This run uses the ASAP7 PDK with modified .lib files. The gates' delay, capacitance and power values were changed, so the results differ from those of the original ASAP7. The other PDK files (.lef, .gds, wire RC) are unchanged.

`config.mk`:
```
export PLATFORM = asap7
export DESIGN_NAME = mem_port_arbiter
export DESIGN_NICKNAME = d
export VERILOG_FILES = /design/src/rtl/mem_arb_pkg.sv /design/src/rtl/wait_timer.sv /design/src/rtl/mem_port_arbiter.sv
export SDC_FILE = /design/constraint.sdc
export NUM_CORES = 1
export LEC_CHECK = 0
export ABC_AREA = 1
export BUFFER_PORTS_ARGS = -buffer_cell BUFx3_ASAP7_75t_R
export CORE_UTILIZATION = 50
export CORNER = TC
export DETAILED_ROUTE_END_ITERATION = 12
export MAX_ROUTING_LAYER = M5
export PLACE_DENSITY = 0.92
export SLEW_MARGIN = 25
export SYNTH_ARGS = -nofsm -noshare
export SYNTH_HDL_FRONTEND = slang
export SYNTH_SLANG_ARGS = --single-unit
export TC_NLDM_LIB_FILES = /design/modified/asap7sc7p5t_AO_RVT_TT_nldm_211120.lib /design/modified/asap7sc7p5t_INVBUF_RVT_TT_nldm_220122.lib /design/modified/asap7sc7p5t_OA_RVT_TT_nldm_211120.lib /design/modified/asap7sc7p5t_SIMPLE_RVT_TT_nldm_211120.lib /design/modified/asap7sc7p5t_SEQ_RVT_TT_nldm_220123.lib
```
`constraint.sdc`:
```
# times in ps, capacitances in fF
create_clock -name clk -period 407 [get_ports clk]
set_clock_uncertainty 15 [all_clocks]
set_input_delay 20.35 -clock clk [delete_from_list [all_inputs] [get_ports clk]]
set_output_delay 20.35 -clock clk [all_outputs]
set_load 5 [all_outputs]
```
`src/rtl/mem_arb_pkg.sv`:
```
// Shared types and constants for the instruction/data memory port arbiter.
package mem_arb_pkg;

  typedef enum logic [1:0] {
    IDLE    = 2'd0,
    IF_BUSY = 2'd1,
    D_BUSY  = 2'd2,
    ERR     = 2'd3
  } arb_state_e;

  // Instruction fetches always move one 32-bit word.
  localparam logic [3:0] INSTR_BYTES = 4'd4;

  // Busy cycles without an acknowledge before the memory is declared hung.
  localparam int unsigned MAX_WAIT_DEFAULT = 15;

endpackage

```
`src/rtl/wait_timer.sv`:
```
// Watchdog counter for an outstanding memory access.
// limit_o flags the edge on which the count would reach MAX_WAIT.
module wait_timer
  import mem_arb_pkg::*;
#(
  parameter int unsigned MAX_WAIT = MAX_WAIT_DEFAULT
) (
  input  logic clk_i,
  input  logic rst_ni,
  input  logic clr_i,
  input  logic en_i,
  output logic limit_o
);

  localparam logic [7:0] LIMIT = 8'(MAX_WAIT);
  localparam logic [7:0] LAST  = 8'(MAX_WAIT - 1);

  logic [7:0] cnt_q, cnt_d;

  // Next count: clear wins, otherwise count enabled cycles and saturate at the limit.
  always_comb begin
    cnt_d = cnt_q;
    if (clr_i) begin
      cnt_d = '0;
    end else if (en_i && (cnt_q != LIMIT)) begin
      cnt_d = cnt_q + 8'd1;
    end
  end

  // Counter register with synchronous active-low reset.
  always_ff @(posedge clk_i) begin
    if (!rst_ni) begin
      cnt_q <= '0;
    end else begin
      cnt_q <= cnt_d;
    end
  end

  assign limit_o = en_i && (cnt_q == LAST);

endmodule

```
`src/rtl/mem_port_arbiter.sv`:
```
// Shares one single-ported memory between instruction fetch and load/store,
// data first, with a stall output for the CPU and a sticky hung-memory flag.
module mem_port_arbiter
  import mem_arb_pkg::*;
#(
  parameter int unsigned ADDR_W   = 64,
  parameter int unsigned DATA_W   = 64,
  parameter int unsigned MAX_WAIT = MAX_WAIT_DEFAULT
) (
  input  logic              clk,
  input  logic              reset,
  input  logic              if_req,
  input  logic [ADDR_W-1:0] if_addr,
  output logic [31:0]       if_rdata,
  output logic              if_done,
  input  logic              d_req,
  input  logic              d_we,
  input  logic [ADDR_W-1:0] d_addr,
  input  logic [DATA_W-1:0] d_wdata,
  input  logic [3:0]        d_size,
  output logic [DATA_W-1:0] d_rdata,
  output logic              d_done,
  output logic              mem_req,
  output logic              mem_we,
  output logic [ADDR_W-1:0] mem_addr,
  output logic [DATA_W-1:0] mem_wdata,
  output logic [3:0]        mem_size,
  input  logic [DATA_W-1:0] mem_rdata,
  input  logic              mem_ack,
  output logic              cpu_stall,
  output logic              timeout_err
);

  arb_state_e        state_q, state_d;
  logic              mem_req_q, mem_req_d;
  logic              mem_we_q, mem_we_d;
  logic [ADDR_W-1:0] mem_addr_q, mem_addr_d;
  logic [DATA_W-1:0] mem_wdata_q, mem_wdata_d;
  logic [3:0]        mem_size_q, mem_size_d;
  logic [31:0]       if_rdata_q, if_rdata_d;
  logic [DATA_W-1:0] d_rdata_q, d_rdata_d;
  logic              if_done_q, if_done_d;
  logic              d_done_q, d_done_d;
  logic              timeout_err_q, timeout_err_d;

  logic busy;
  logic wd_clr;
  logic wd_en;
  logic wd_limit;

  assign busy   = (state_q == IF_BUSY) || (state_q == D_BUSY);
  // Clearing throughout IDLE leaves the counter at zero on every BUSY entry.
  assign wd_clr = (state_q == IDLE);
  assign wd_en  = busy && !mem_ack;

  wait_timer #(
    .MAX_WAIT(MAX_WAIT)
  ) u_wait_timer (
    .clk_i  (clk),
    .rst_ni (reset),
    .clr_i  (wd_clr),
    .en_i   (wd_en),
    .limit_o(wd_limit)
  );

  // Arbitration, access sequencing and completion/timeout handling.
  always_comb begin
    state_d       = state_q;
    mem_req_d     = mem_req_q;
    mem_we_d      = mem_we_q;
    mem_addr_d    = mem_addr_q;
    mem_wdata_d   = mem_wdata_q;
    mem_size_d    = mem_size_q;
    if_rdata_d    = if_rdata_q;
    d_rdata_d     = d_rdata_q;
    if_done_d     = 1'b0;
    d_done_d      = 1'b0;
    timeout_err_d = timeout_err_q;

    unique case (state_q)
      IDLE: begin
        if (d_req && !d_done_q) begin
          state_d     = D_BUSY;
          mem_req_d   = 1'b1;
          mem_we_d    = d_we;
          mem_addr_d  = d_addr;
          mem_wdata_d = d_wdata;
          mem_size_d  = d_size;
        end else if (if_req && !if_done_q) begin
          state_d     = IF_BUSY;
          mem_req_d   = 1'b1;
          mem_we_d    = 1'b0;
          mem_addr_d  = if_addr;
          mem_wdata_d = '0;
          mem_size_d  = INSTR_BYTES;
        end
      end
      IF_BUSY: begin
        if (mem_ack) begin
          state_d    = IDLE;
          mem_req_d  = 1'b0;
          if_done_d  = 1'b1;
          if_rdata_d = if_addr[2] ? mem_rdata[63:32] : mem_rdata[31:0];
        end else if (wd_limit) begin
          state_d       = ERR;
          mem_req_d     = 1'b0;
          timeout_err_d = 1'b1;
        end
      end
      D_BUSY: begin
        if (mem_ack) begin
          state_d   = IDLE;
          mem_req_d = 1'b0;
          d_done_d  = 1'b1;
          d_rdata_d = mem_rdata;
        end else if (wd_limit) begin
          state_d       = ERR;
          mem_req_d     = 1'b0;
          timeout_err_d = 1'b1;
        end
      end
      ERR: begin
        mem_req_d     = 1'b0;
        timeout_err_d = 1'b1;
      end
      default: begin
        state_d = IDLE;
      end
    endcase
  end

  // State and registered outputs, cleared on any edge with reset low.
  always_ff @(posedge clk) begin
    if (!reset) begin
      state_q       <= IDLE;
      mem_req_q     <= 1'b0;
      mem_we_q      <= 1'b0;
      mem_addr_q    <= '0;
      mem_wdata_q   <= '0;
      mem_size_q    <= '0;
      if_rdata_q    <= '0;
      d_rdata_q     <= '0;
      if_done_q     <= 1'b0;
      d_done_q      <= 1'b0;
      timeout_err_q <= 1'b0;
    end else begin
      state_q       <= state_d;
      mem_req_q     <= mem_req_d;
      mem_we_q      <= mem_we_d;
      mem_addr_q    <= mem_addr_d;
      mem_wdata_q   <= mem_wdata_d;
      mem_size_q    <= mem_size_d;
      if_rdata_q    <= if_rdata_d;
      d_rdata_q     <= d_rdata_d;
      if_done_q     <= if_done_d;
      d_done_q      <= d_done_d;
      timeout_err_q <= timeout_err_d;
    end
  end

  assign mem_req     = mem_req_q;
  assign mem_we      = mem_we_q;
  assign mem_addr    = mem_addr_q;
  assign mem_wdata   = mem_wdata_q;
  assign mem_size    = mem_size_q;
  assign if_rdata    = if_rdata_q;
  assign d_rdata     = d_rdata_q;
  assign if_done     = if_done_q;
  assign d_done      = d_done_q;
  assign timeout_err = timeout_err_q;

  assign cpu_stall = (if_req & ~if_done_q) | (d_req & ~d_done_q) | (state_q == ERR);

endmodule
```
`asap7_excerpts/config.mk`:
```
# From asap7/config.mk (excerpt)
# A value set with ?= is a default, which the design's own settings replace.
export DONT_USE_CELLS          = *x1p*_ASAP7* *xp*_ASAP7*
export DONT_USE_CELLS          += SDF* ICG*
export IO_PLACER_H             ?= M4
export IO_PLACER_V             ?= M5
export MIN_ROUTING_LAYER       ?= M2
export MIN_CLK_ROUTING_LAYER   ?= M4
export MAX_ROUTING_LAYER       ?= M7
```
`asap7_excerpts/tech.lef`:
```
# From asap7/lef/asap7_tech_1x_201209.lef (excerpt)
LAYER M2
  TYPE ROUTING ;
  DIRECTION HORIZONTAL ;
  WIDTH 0.018 ;
  PITCH 0.045 0.036 ;
END M2
LAYER M3
  TYPE ROUTING ;
  DIRECTION VERTICAL ;
  PITCH 0.036 ;
  WIDTH 0.018 ;
END M3
LAYER M4
  TYPE ROUTING ;
  DIRECTION HORIZONTAL ;
  PITCH 0.048 ;
  WIDTH 0.024 ;
END M4
LAYER M5
  TYPE ROUTING ;
  DIRECTION VERTICAL ;
  PITCH 0.048 ;
  WIDTH 0.024 ;
END M5
LAYER M6
  TYPE ROUTING ;
  DIRECTION HORIZONTAL ;
  PITCH 0.064 ;
  WIDTH 0.032 ;
END M6
LAYER M7
  TYPE ROUTING ;
  DIRECTION VERTICAL ;
  PITCH 0.064 ;
  WIDTH 0.032 ;
  TYPE ROUTING ;
  DIRECTION VERTICAL ;
END M7
# From asap7/lef/asap7sc7p5t_28_R_1x_220121a.lef (excerpt)
SITE asap7sc7p5t
  CLASS CORE ;
  SIZE 0.054 BY 0.270 ;
END asap7sc7p5t
```
`asap7_excerpts/setRC.tcl`:
```
# From asap7/setRC.tcl (excerpt)
# Resistance in kohm and capacitance in fF, per um of wire. Final timing uses extracted values instead.
set_layer_rc -layer M2 -resistance 4.62311E-02 -capacitance 1.84542E-01
set_layer_rc -layer M3 -resistance 3.63251E-02 -capacitance 1.53955E-01
set_layer_rc -layer M4 -resistance 2.03083E-02 -capacitance 1.89434E-01
set_layer_rc -layer M5 -resistance 1.93005E-02 -capacitance 1.71593E-01
set_layer_rc -layer M6 -resistance 1.18619E-02 -capacitance 1.76146E-01
set_layer_rc -layer M7 -resistance 1.25311E-02 -capacitance 1.47030E-01
set_wire_rc -signal -resistance 3.23151E-02 -capacitance 1.73323E-01
set_wire_rc -clock -resistance 5.13971E-02 -capacitance 1.44549E-01
```
`asap7_excerpts/modified/cells.lib`:
```
/* modified .lib: these are not the original PDK's values */
/* An excerpt, not the whole library; the values are the modified ones that the flow read. Cells:
   for some kinds of gate, the type with the most instances after synthesis of run 1. Some cells of
   the worst setup path after synthesis of run 1 are included. Delay tables are given for some arcs
   of that path, cut to the rows and columns near its slews and loads. Further tables are examples,
   with their first few index points only. Units and nominal conditions, the same in each file, are
   given once. Everything else is left out. */
/* /design/modified/asap7sc7p5t_AO_RVT_TT_nldm_211120.lib (modified) */
library (asap7sc7p5t_AO_RVT_TT_nldm_211120) {
  delay_model : table_lookup;
  capacitive_load_unit (1,ff);
  leakage_power_unit : "1pW";
  time_unit : "1ps";
  voltage_unit : "1V";
  nom_voltage : 0.7;
  lu_table_template (delay_template_7x7_x1) {
    variable_1 : input_net_transition;
    variable_2 : total_output_net_capacitance;
  }
  cell (AO21x1_ASAP7_75t_R) {
    area : 0.08748;
    leakage_power () {
      value : 178.36;
    }
    pin (Y) {
      direction : output;
      function : "(A1 * A2) + (B)";
      timing () {
        related_pin : "A1";
        timing_sense : positive_unate;
        timing_type : combinational;
        cell_rise (delay_template_7x7_x1) {
          index_1 ("5, 10, 20");
          index_2 ("0.72, 1.44");
          values ( \
            "15.4822, 18.521", \
            "16.511, 19.5483", \
            "18.4006, 21.4412" \
          );
        }
      }
    }
    pin (A1) {
      direction : input;
      capacitance : 0.550465;
    }
    pin (A2) {
      direction : input;
      capacitance : 0.56432;
    }
    pin (B) {
      direction : input;
      capacitance : 0.56503;
    }
  }
}
/* /design/modified/asap7sc7p5t_INVBUF_RVT_TT_nldm_220122.lib (modified) */
library (asap7sc7p5t_INVBUF_RVT_TT_nldm_211120) {
  lu_table_template (delay_template_7x7_x1) {
    variable_1 : input_net_transition;
    variable_2 : total_output_net_capacitance;
  }
  power_lut_template (power_template_7x7_x1) {
    variable_1 : input_transition_time;
    variable_2 : total_output_net_capacitance;
  }
  cell (BUFx2_ASAP7_75t_R) {
    area : 0.0729;
    leakage_power () {
      value : 129.605;
    }
    pin (Y) {
      direction : output;
      function : "A";
    }
    pin (A) {
      direction : input;
      capacitance : 0.571679;
    }
  }
  cell (BUFx6f_ASAP7_75t_R) {
    area : 0.1458;
    pin (Y) {
      direction : output;
      function : "A";
      timing () {
        related_pin : "A";
        timing_sense : positive_unate;
        timing_type : combinational;
        cell_rise (delay_template_7x7_x1) {
          index_1 ("20, 40");
          index_2 ("2.88, 5.76, 11.52");
          values ( \
            "28.7992, 32.313, 38.5047", \
            "36.077, 39.6984, 45.9582" \
          );
        }
      }
    }
    pin (A) {
      direction : input;
      capacitance : 1.28707;
    }
  }
  cell (INVx1_ASAP7_75t_R) {
    area : 0.04374;
    leakage_power () {
      value : 102.318;
    }
    pin (Y) {
      direction : output;
      function : "!A";
      internal_power () {
        related_pin : "A";
        rise_power (power_template_7x7_x1) {
          index_1 ("5, 10");
          index_2 ("0.72, 1.44");
          values ( \
            "0.0948293, 0.0973105", \
            "0.0906649, 0.0930056" \
          );
        }
      }
    }
    pin (A) {
      direction : input;
      capacitance : 0.787309;
    }
  }
  cell (INVx2_ASAP7_75t_R) {
    area : 0.05832;
    pin (Y) {
      direction : output;
      function : "!A";
      timing () {
        related_pin : "A";
        timing_sense : negative_unate;
        timing_type : combinational;
        cell_fall (delay_template_7x7_x1) {
          index_1 ("5, 10, 20, 40");
          index_2 ("1.44, 2.88");
          values ( \
            "7.72791, 10.9642", \
            "9.86814, 13.2831", \
            "12.9534, 17.5195", \
            "17.0097, 23.3208" \
          );
        }
      }
    }
    pin (A) {
      direction : input;
      capacitance : 1.51487;
    }
  }
}
/* /design/modified/asap7sc7p5t_OA_RVT_TT_nldm_211120.lib (modified) */
library (asap7sc7p5t_OA_RVT_TT_nldm_211120) {
  lu_table_template (delay_template_7x7_x1) {
    variable_1 : input_net_transition;
    variable_2 : total_output_net_capacitance;
  }
  power_lut_template (power_template_7x7_x1) {
    variable_1 : input_transition_time;
    variable_2 : total_output_net_capacitance;
  }
  cell (OA21x2_ASAP7_75t_R) {
    area : 0.10206;
    leakage_power () {
      value : 211.608;
    }
    pin (Y) {
      direction : output;
      function : "(A1 * B) + (A2 * B)";
      timing () {
        related_pin : "A1";
        timing_sense : positive_unate;
        timing_type : combinational;
        cell_rise (delay_template_7x7_x1) {
          index_1 ("10, 20, 40");
          index_2 ("1.44, 2.88");
          values ( \
            "26.1599, 30.4232", \
            "29.9892, 34.1879", \
            "36.448, 40.7375" \
          );
        }
      }
      internal_power () {
        related_pin : "B";
        when : "(!A1 * A2)";
        rise_power (power_template_7x7_x1) {
          index_1 ("5, 10, 20");
          index_2 ("1.44, 2.88, 5.76");
          values ( \
            "0.128724, 0.134944, 0.141256", \
            "0.12598, 0.132013, 0.138485", \
            "0.122879, 0.125671, 0.132701" \
          );
        }
      }
    }
    pin (A1) {
      direction : input;
      capacitance : 0.565778;
    }
    pin (A2) {
      direction : input;
      capacitance : 0.596589;
    }
    pin (B) {
      direction : input;
      capacitance : 0.584107;
    }
  }
}
/* /design/modified/asap7sc7p5t_SIMPLE_RVT_TT_nldm_211120.lib (modified) */
library (asap7sc7p5t_SIMPLE_RVT_TT_nldm_211120) {
  lu_table_template (delay_template_7x7_x1) {
    variable_1 : input_net_transition;
    variable_2 : total_output_net_capacitance;
  }
  cell (AND2x4_ASAP7_75t_R) {
    area : 0.1458;
    pin (Y) {
      direction : output;
      function : "(A * B)";
      timing () {
        related_pin : "B";
        timing_sense : positive_unate;
        timing_type : combinational;
        cell_rise (delay_template_7x7_x1) {
          index_1 ("40, 80, 160");
          index_2 ("2.88, 5.76");
          values ( \
            "24.8799, 28.1011", \
            "30.602, 33.8551", \
            "38.0475, 41.4777" \
          );
        }
      }
    }
    pin (A) {
      direction : input;
      capacitance : 1.11487;
    }
    pin (B) {
      direction : input;
      capacitance : 1.07519;
    }
  }
  cell (AND3x1_ASAP7_75t_R) {
    area : 0.08748;
    leakage_power () {
      value : 110.836;
    }
    pin (Y) {
      direction : output;
      function : "(A * B * C)";
    }
    pin (A) {
      direction : input;
      capacitance : 0.642833;
    }
    pin (B) {
      direction : input;
      capacitance : 0.602786;
    }
    pin (C) {
      direction : input;
      capacitance : 0.601996;
    }
  }
  cell (NAND2x1_ASAP7_75t_R) {
    area : 0.08748;
    leakage_power () {
      value : 87.5861;
    }
    pin (Y) {
      direction : output;
      function : "(!A) + (!B)";
      timing () {
        related_pin : "A";
        timing_sense : negative_unate;
        timing_type : combinational;
        cell_rise (delay_template_7x7_x1) {
          index_1 ("5, 10");
          index_2 ("0.72, 1.44");
          values ( \
            "12.9714, 16.6766", \
            "15.1156, 18.9425" \
          );
        }
      }
    }
    pin (A) {
      direction : input;
      capacitance : 1.18822;
    }
    pin (B) {
      direction : input;
      capacitance : 1.1884;
    }
  }
  cell (NOR2x1_ASAP7_75t_R) {
    area : 0.08748;
    leakage_power () {
      value : 85.3453;
    }
    pin (Y) {
      direction : output;
      function : "(!A * !B)";
    }
    pin (A) {
      direction : input;
      capacitance : 0.851156;
    }
    pin (B) {
      direction : input;
      capacitance : 0.864603;
    }
  }
  cell (NOR2x2_ASAP7_75t_R) {
    area : 0.1458;
    pin (Y) {
      direction : output;
      function : "(!A * !B)";
      timing () {
        related_pin : "A";
        timing_sense : negative_unate;
        timing_type : combinational;
        cell_rise (delay_template_7x7_x1) {
          index_1 ("10, 20");
          index_2 ("2.88, 5.76, 11.52");
          values ( \
            "17.4399, 24.6414, 38.8595", \
            "20.8641, 28.12, 42.3941" \
          );
        }
      }
    }
    pin (A) {
      direction : input;
      capacitance : 1.64117;
    }
    pin (B) {
      direction : input;
      capacitance : 1.74321;
    }
  }
  cell (XOR2x2_ASAP7_75t_R) {
    area : 0.16038;
    leakage_power () {
      value : 337.406;
    }
    pin (Y) {
      direction : output;
      function : "(A * !B) + (!A * B)";
      timing () {
        related_pin : "A";
        timing_sense : positive_unate;
        timing_type : combinational;
        when : "!B";
        cell_rise (delay_template_7x7_x1) {
          index_1 ("5, 10");
          index_2 ("1.44, 2.88");
          values ( \
            "17.246, 20.1708", \
            "18.1491, 21.072" \
          );
        }
      }
    }
    pin (A) {
      direction : input;
      capacitance : 0.782711;
    }
    pin (B) {
      direction : input;
      capacitance : 0.826226;
    }
  }
}
/* /design/modified/asap7sc7p5t_SEQ_RVT_TT_nldm_220123.lib (modified) */
library (asap7sc7p5t_SEQ_RVT_TT_nldm_220123) {
  lu_table_template (delay_template_7x7) {
    variable_1 : input_net_transition;
    variable_2 : total_output_net_capacitance;
  }
  power_lut_template (passive_power_template_7x1) {
    variable_1 : input_transition_time;
  }
  cell (DFFHQNx1_ASAP7_75t_R) {
    area : 0.2916;
    leakage_power () {
      value : 248.116;
    }
    pin (QN) {
      direction : output;
      function : "IQN";
      timing () {
        related_pin : "CLK";
        timing_sense : non_unate;
        timing_type : rising_edge;
        cell_rise (delay_template_7x7) {
          index_1 ("5, 10");
          index_2 ("2.88, 5.76, 11.52");
          values ( \
            "81.1851, 99.2834, 131.427", \
            "83.5418, 101.638, 133.781" \
          );
        }
      }
    }
    pin (CLK) {
      direction : input;
      capacitance : 0.389284;
      internal_power () {
        when : "(!D * !QN)";
        fall_power (passive_power_template_7x1) {
          index_1 ("5, 10, 20");
          values ( \
            "0.522192, 0.519069, 0.5137" \
          );
        }
      }
    }
    pin (D) {
      direction : input;
      capacitance : 0.458234;
    }
    ff (IQN,IQNN) {
      clocked_on : "CLK";
      next_state : "!D";
    }
  }
}
```
The following results are with the modified .lib, not the original.
Cells and area after synthesis of run 1, for the excerpt's cell types
{"cell": "INVx1", "count": 310, "area_um2": 13.559}
{"cell": "DFFHQNx1", "count": 243, "area_um2": 70.859}
{"cell": "AND3x1", "count": 139, "area_um2": 12.160}
{"cell": "AO21x1", "count": 139, "area_um2": 12.160}
{"cell": "OA21x2", "count": 130, "area_um2": 13.268}
{"cell": "NAND2x1", "count": 102, "area_um2": 8.923}
{"cell": "BUFx2", "count": 85, "area_um2": 6.196}
{"cell": "BUFx6f", "count": 24, "area_um2": 3.499}
{"cell": "NOR2x1", "count": 8, "area_um2": 0.700}
{"cell": "INVx2", "count": 3, "area_um2": 0.175}
{"cell": "XOR2x2", "count": 2, "area_um2": 0.321}
{"cell": "AND2x4", "count": 1, "area_um2": 0.146}
{"cell": "NOR2x2", "count": 1, "area_um2": 0.146}
{"cell": "other types (12)", "count": 263, "area_um2": 27.775}
{"cell": "total", "count": 1450, "area_um2": 169.886}

Worst setup path after synthesis of run 1, arc by arc
OpenSTA, ideal clock, no wires.
{"block": "synth_launch", "path_type": "flip-flop to flip-flop", "launch_clock_arrival_ps": 0.0}
{"cell": "DFFHQNx1", "arc": "CLK->QN", "edges": "rise->rise", "input_transition_ps": 0.0, "load_fF": 6.12, "cell_delay_ps": 98.9}
{"cell": "AND2x4", "arc": "B->Y", "edges": "rise->rise", "input_transition_ps": 86.7, "load_fF": 5.52, "cell_delay_ps": 34.2}
{"cell": "INVx2", "arc": "A->Y", "edges": "rise->fall", "input_transition_ps": 16.8, "load_fF": 2.21, "cell_delay_ps": 14.2}
{"cell": "NOR2x2", "arc": "A->Y", "edges": "fall->rise", "input_transition_ps": 15.3, "load_fF": 3.53, "cell_delay_ps": 20.9}
{"cell": "BUFx6f", "arc": "A->Y", "edges": "rise->rise", "input_transition_ps": 31.3, "load_fF": 9.95, "cell_delay_ps": 41.0}
{"cell": "BUFx6f", "arc": "A->Y", "edges": "rise->rise", "input_transition_ps": 28.2, "load_fF": 5.58, "cell_delay_ps": 35.1}
{"cell": "OA21x2", "arc": "A1->Y", "edges": "rise->rise", "input_transition_ps": 19.0, "load_fF": 0.58, "cell_delay_ps": 27.1}
{"cell": "OA21x2", "arc": "B->Y", "edges": "rise->rise", "input_transition_ps": 12.1, "load_fF": 0.46, "cell_delay_ps": 24.3}
{"block": "synth_capture", "t_arrival_ps": 295.7, "required_ps": 364.7, "slack_ps": 69.0}

The following results are with the modified .lib, not the original.
==> results of run 1 <==
## final timing paths
kind | cells after the start | startpoint | endpoint | slack, ps
setup / recovery | 8 | state_q[1]$_SDFFE_PN0P_ | d_rdata[44]$_SDFFE_PN0P_ | -12
hold reg to reg | 1 | u_wait_timer.cnt_q[5]$_SDFFE_PP0P_ | u_wait_timer.cnt_q[5]$_SDFFE_PP0P_ | 65
hold / removal | 5 | if_addr[0] | mem_addr[0]$_SDFFE_PN0P_ | -55
setup reg to reg | 8 | state_q[1]$_SDFFE_PN0P_ | d_rdata[44]$_SDFFE_PN0P_ | -12
## per-stage QoR
| step | cell area, µm² | setup slack (ps) |
|---|---|---|
| 6_report | 289 | -12.2 |
| 5_1_grt | 289 | -25.5 |
| 4_1_cts | 250 | -4.27 |
| 3_5_place_dp | 212 | 43.5 |
| 3_3_place_gp | 212 | 45.0 |
| 2_1_floorplan | 170 | 69.0 |
## state kept, by name (all words and copies together) (netlist names)
signal / flops
state_q: 2
mem_req: 1
u_wait_timer.cnt_q: 8
if_rdata: 32
d_rdata: 64
mem_size: 4
if_done: 1
mem_wdata: 64
mem_addr: 64
timeout_err: 1
d_done: 1
mem_we: 1
## cell type report
class	instances	area (µm²)
clock buffers	40	5.80
inverters	314	13.9
flip-flops and latches	243	70.9
multi-input cells	782	75.4
repair buffers	1469	119
well taps	134	3.91
clock inverters	7	0.321
fillers	773	43.3
## cell usage in the layout (no fill, tap or decap), types with 5 or more instances in the layout
cell type / Yosys / final
OA21x2: 130 / 130
AND2x2: 108 / 107
BUFx8: 0 / 25
AOI21x1: 44 / 44
INVx2: 3 / 5
BUFx12f: 0 / 9
BUFx2: 85 / 926
BUFx6f: 24 / 16
AND3x1: 139 / 139
BUFx3: 1 / 524
INVx1: 310 / 313
DFFHQNx1: 243 / 242
NAND2x1: 102 / 101
OA211x2: 96 / 96
NOR2x1: 8 / 8
AO21x1: 139 / 139
## where the power goes
| part | internal (W) | switching [W] |
|---|---|---|
| sequential | 0.000962 | 0.0000954 |
| clock | 0.000221 | 0.000248 |
| combinational | 0.000717 | 0.00113 |
| total | 0.00190 | 0.00148 |
## cells by family (layout without fill, tap and decap cells)
family	after synthesis	count (layout)	share of synthesized area (%)
XOR/XNOR	2	2	0.189
flip-flops	243	243	41.7
buffers and inverters	425	1830	14.0
AND/OR/NAND/NOR	366	366	19.1
AO/OA/AOI/OAI	414	414	25.0
## critical path: cells and delay by family, from the launching register on
kind / cells / cell delay [ps]
buffers and inverters: 5 / 182
and+or+nand+nor: 2 / 68
DFF: 1 / 79
AOI/OAI and AO/OA: 1 / 44
## routing by layer
metal | part of all wire, % | vias to the layer above | GRT usage (%)
M4 | 16 | 725 | 7.49
M3 | 51 | 2917 | 37.0
M7 | 0 | - | -
M5 | 9.3 | 0 | 7.21
M6 | 0 | 0 | -
M2 | 24 | 10883 | 30.5
M1 | - | 7376 | -
## cells in the mapped netlist, drive strengths merged
| cell | number |
|---|---|
| AOI211 | 1 |
| NOR2 | 9 |
| OA21 | 130 |
| AO21 | 139 |
| AND4 | 3 |
| NOR3 | 3 |
| AND2 | 109 |
| INV | 314 |
| AOI21 | 44 |
| OAI21 | 3 |
| NAND2 | 102 |
| BUF | 111 |
| AOI221 | 1 |
| AND3 | 140 |
| OA211 | 96 |
| DFFHQN | 243 |
| XOR2 | 2 |
## what timing repair did
action,4_1_cts,5_1_grt
setup buffers,10,6
gates resized for setup,9,13
pin swaps,3,1
endpoints found under the setup margin,2,28
endpoints found under the hold margin,243,242
gates cloned,2,0
hold buffers,416,499
==> flow_summary.yaml, run 1 <==
sta:
  fin_crit_sh_pct: 103
  setup_tns_ps: -178
  hold_slack_ps: -54.8
  setup_viol: 28
  maxSlewHeadroom_pct: 32.7
  finalCriticalPeriod_ps: 419
  maxSlewViolCount: 0
  layout_setup_ws_ps: -12.2
  clock.fmax_mhz: 2390
  worst_slew_pin_slew_ps: 215
  rsz0062_at_grt: "yes"
  hold_viol: 94
run_status:
  status: "finished, violations left"
  violations: "hold timing, setup timing"
synthesis:
  synth.distinct_cells: 25
  synth_top_area_cell: "DFFHQNx1"
  yosysSeqAreaShare_pct: 41.7
  synth_cells: 1450
  synth-seq-cells: 243
  syn_area_um2: 170
  syn_avg_cell_area_um2: 0.117
  synth.top_cells.by_area: "DFFHQNx1 (42%), INVx1 (8.0%), OA21x2 (7.8%), AND3x1 (7.2%), AO21x1 (7.2%)"
  syn-num-nets: 1716
  yosysWarnings: 1
  synth_top_area_share_pct: 41.7
drt:
  dr_wl_m4_um: 1330
  wl_m3_um: 4320
  drc_errors: 0
  drt_iter0_markers: 523
  dr.pass1.iters: 4
  drt-m2-wl_um: 2060
  vias: 21901
  wire_per_inst_um: 2.85
  wirelength_um: 8510
  vias_per_cell: 7.33
  ant_nets: 0
cts:
  cts_made_buffers: 26
  cts_htree_levels: 1
  clock_path_buffers: 3
  root_buffer: "BUFx4"
  clk_latency_ps: 158
  cts_tree: "built"
  cts.sinks: 243
  path_clk_slew_ps: 25
placed_design:
  io_buffers: 499
  dp.cells: 2007
  dp_hpwl_um: 3430
  gp_congestion: 0.655
grt:
  grt_max_degree: 132
  track_usage_pct: 22.0
  grt-ovfl-total: 0
  grt_pass1_vias: 16524
  grt_pass1_wl_um: 8910
min_path:
  min-delay-path-class: "input pin to flop"
finish:
  drive_above_1_share_pct: 65.1
  fin_cells: 2989
  antenna_cells: 0
  area_growth_syn_to_layout_pct: 70.0
  nets: 3102
  final_util_pct: 87.0
power:
  peakVddDrop_uv: 5500
  powerDensity_nw_per_um2: 11700
  leakage_nw: 319
  finalPower_w: 0.00338
floorplanning:
  initial_core_util_pct: 51.2
  die_area_um2: 417
  core_area_um2: 332
  die-width_um: 20.4
  die_h_um: 20.4
  fp-row-count: 67
  pin_count: 500
critical_path:
  path_cells: "BUFx3 > INVx4 > BUFx3 > BUFx3 > AND3x4 > BUFx6f > NAND2x1 > OA211x2"
  critical-path-max-stage-delay_ps: 79
  start_kind: "flop"
  critPathCaptureType: "flop"
  cp_common_cell: "BUFx3"
  arrival_ps: 556
  cp_slowest_cell: "DFFHQNx1"
  critPathMaxFanout: 27
  worstSetupPathType: "flop to flop"
  cp.required_ps: 544
job:
  cap_violations: 0
(Power assumes the default switching activity.)
==> run 2: changes to the inputs <==
CORE_UTILIZATION = 40   (was 50)
PLACE_DENSITY = 0.79   (was 0.92)
The following results are with the modified .lib, not the original.
==> run 2 against run 1 <==
The run ends with hold timing unresolved. Count of clock-buffer cells in the layout is 7 lower. Register-to-register slack gained 21 ps. Non-clock buffer count fell by 7. Largest power group unchanged. Final cell count rose by 0.23%. Fmax is 3.6% higher. Clock power shrank 8.5%. First-iteration DRC count fell by 11%.
==> flow_summary.yaml, run 2 (same netlist as run 1, synthesis figures left out) <==
critical_path:
  critPathMaxFanout: 3
  start_kind: "flop"
  crit_start: "d_done$_SDFF_PN0_"
  arrival_ps: 369
  worstSetupPathType: "flop to primary output"
  rrSetupSlack_ps: 9
  cp.required_ps: 372
  path_cells: "AND2x2 > AOI21x1 > NAND2x1 > BUFx6f"
  cp_slowest_cell: "DFFHQNx2"
  r2r_end: "mem_wdata[29]$_SDFFE_PN0P_"
  r2r-start: "d_done$_SDFF_PN0_"
  critPathCaptureType: "primary output"
  critical-path-max-stage-delay_ps: 99
  worstRegToRegCells: 7
finish:
  drive_above_1_share_pct: 64.8
  fin_cells: 2996
  mostFrequentLayoutCells: "BUFx2 (921), BUFx3 (517), INVx1 (316), DFFHQNx1 (242)"
  antenna_cells: 0
  fillers: 1409
  final_common_cell: "BUFx2"
  nets: 3095
  fin_area_um2: 287
  area_growth_syn_to_layout_pct: 69.0
placed_design:
  gp_congestion: 0.631
  dpl_worst_slack_ps: 30.4
  dp_hpwl_um: 3420
  io_buffers: 499
  postPlaceCellArea_um2: 213
  dp.cells: 2023
sta:
  setup_viol: 0
  rsz0062_at_grt: "yes"
  layout_setup_ws_ps: 2.51
  clock.fmax_mhz: 2470
  finalCriticalPeriod_ps: 404
  maxSlewHeadroom_pct: 41.9
  worst_slew_pin_slew_ps: 186
  fin_crit_sh_pct: 99.4
  hold_slack_ps: -60.0
  maxSlewViolCount: 0
  hold_viol: 104
drt:
  wl_m3_um: 3600
  routed.top_layer: "M5"
  wirelength_um: 7150
  drc_errors: 0
  dr.pass1.iters: 4
  wire_per_inst_um: 2.39
  ant_nets: 0
  vias: 19918
  dr_wl_m4_um: 1050
  vias_per_cell: 6.65
  drt-m2-wl_um: 2060
  drt_iter0_markers: 467
run_status:
  status: "finished, violations left"
  violations: "hold timing"
cts:
  cts.sinks: 243
  cts_made_buffers: 26
  root_buffer: "BUFx4"
  clk_latency_ps: 158
  clock_path_buffers: 3
  path_clk_slew_ps: 25
  cts_htree_levels: 1
  cts_tree: "built"
grt:
  grt_pass1_vias: 15977
  grt-ovfl-total: 0
  track_usage_pct: 16.5
  grt_max_degree: 92
  grt_pass1_wl_um: 8320
power:
  pwr-share-clk_pct: 13.1
  peakVddDrop_uv: 5780
  leakage_nw: 317
  powerDensity_nw_per_um2: 11400
  p_switching_w: 0.00139
  combPwrFrac_pct: 55.0
  swShare_pct: 42.6
  intPower_w: 0.00188
  p_seq_share_pct: 31.9
floorplanning:
  fp-row-count: 76
  die_area_um2: 511
  pin_count: 500
  die-width_um: 22.6
  core_area_um2: 422
  initial_core_util_pct: 40.2
  die_h_um: 22.6
min_path:
  hp-start: "if_addr[47]"
  min_to: "mem_addr[47]$_SDFFE_PN0P_"
  min_path_cells: 5
  min-delay-path-class: "input pin to flop"
job:
  cap_violations: 0
run 2: cell type report:
cell class	instances	area, µm²	share of cell area [%]
Sequential cell	243	70.9	24.7
Tap cell	152	4.43	1.54
Clock buffer	33	5.03	1.75
Inverter	314	13.9	4.85
Multi-Input combinational cell	782	75.4	26.2
Timing Repair Buffer	1462	117	40.8
Clock inverter	10	0.467	0.162
run 2: what timing repair did:
| action | in CTS | in global routing |
|---|---|---|
| hold buffers | 417 | 500 |
| pin swaps | 2 | 0 |
| setup buffers | 10 | 1 |
| cloned | 2 | 0 |
| endpoints found under the hold margin | 243 | 243 |
| setup endpoints to repair | 2 | 56 |
| resized for setup | 9 | 8 |
run 2: through the flow:
step / hold slack (ps) / setup TNS [ps] / utilization [%] / power [W]
2_1_floorplan: 14.2 / 0 / - / 0.00216
3_3_place_gp: 48.0 / 0 / 50.3 / 0.00252
3_5_place_dp: 48.5 / 0 / 50.4 / 0.00253
4_1_cts: -118 / -2.68 / 59.3 / 0.00308
5_1_grt: -72.0 / -23.3 / 68.0 / 0.00334
6_report: -60.0 / 0 / 68.0 / 0.00327
run 2: worst max-delay path by stage:
stage                                end
6_report                       cpu_stall
5_1_grt                        cpu_stall
4_1_cts                        cpu_stall
3_5_place_dp   mem_addr[51]$_SDFFE_PN0P_
3_3_place_gp   mem_addr[51]$_SDFFE_PN0P_
2_1_floorplan  mem_addr[10]$_SDFFE_PN0P_
run 2: routing by layer:
layer  vias up  track usage, %
M1        7358               -
M2       10128            25.1
M3        2027            26.4
M4         405            5.64
M5           0            4.61
M6           0               -
M7           -               -
run 2: critical path, delay by kind of cell (launching register included):
family / cells / cell delay (ps)
AOI/OAI and AO/OA: 1 / 24
buffers and inverters: 1 / 34
and+or+nand+nor: 2 / 53
DFF: 1 / 99
run 2: power groups by stage:
stage          sequential [W]  clock (W)  combinational (W)
2_1_floorplan         0.00106          0            0.00110
6_report              0.00104   0.000429            0.00180
3_3_place_gp          0.00106          0            0.00146
5_1_grt               0.00105   0.000448            0.00184
4_1_cts               0.00103   0.000422            0.00163
3_5_place_dp          0.00106          0            0.00147
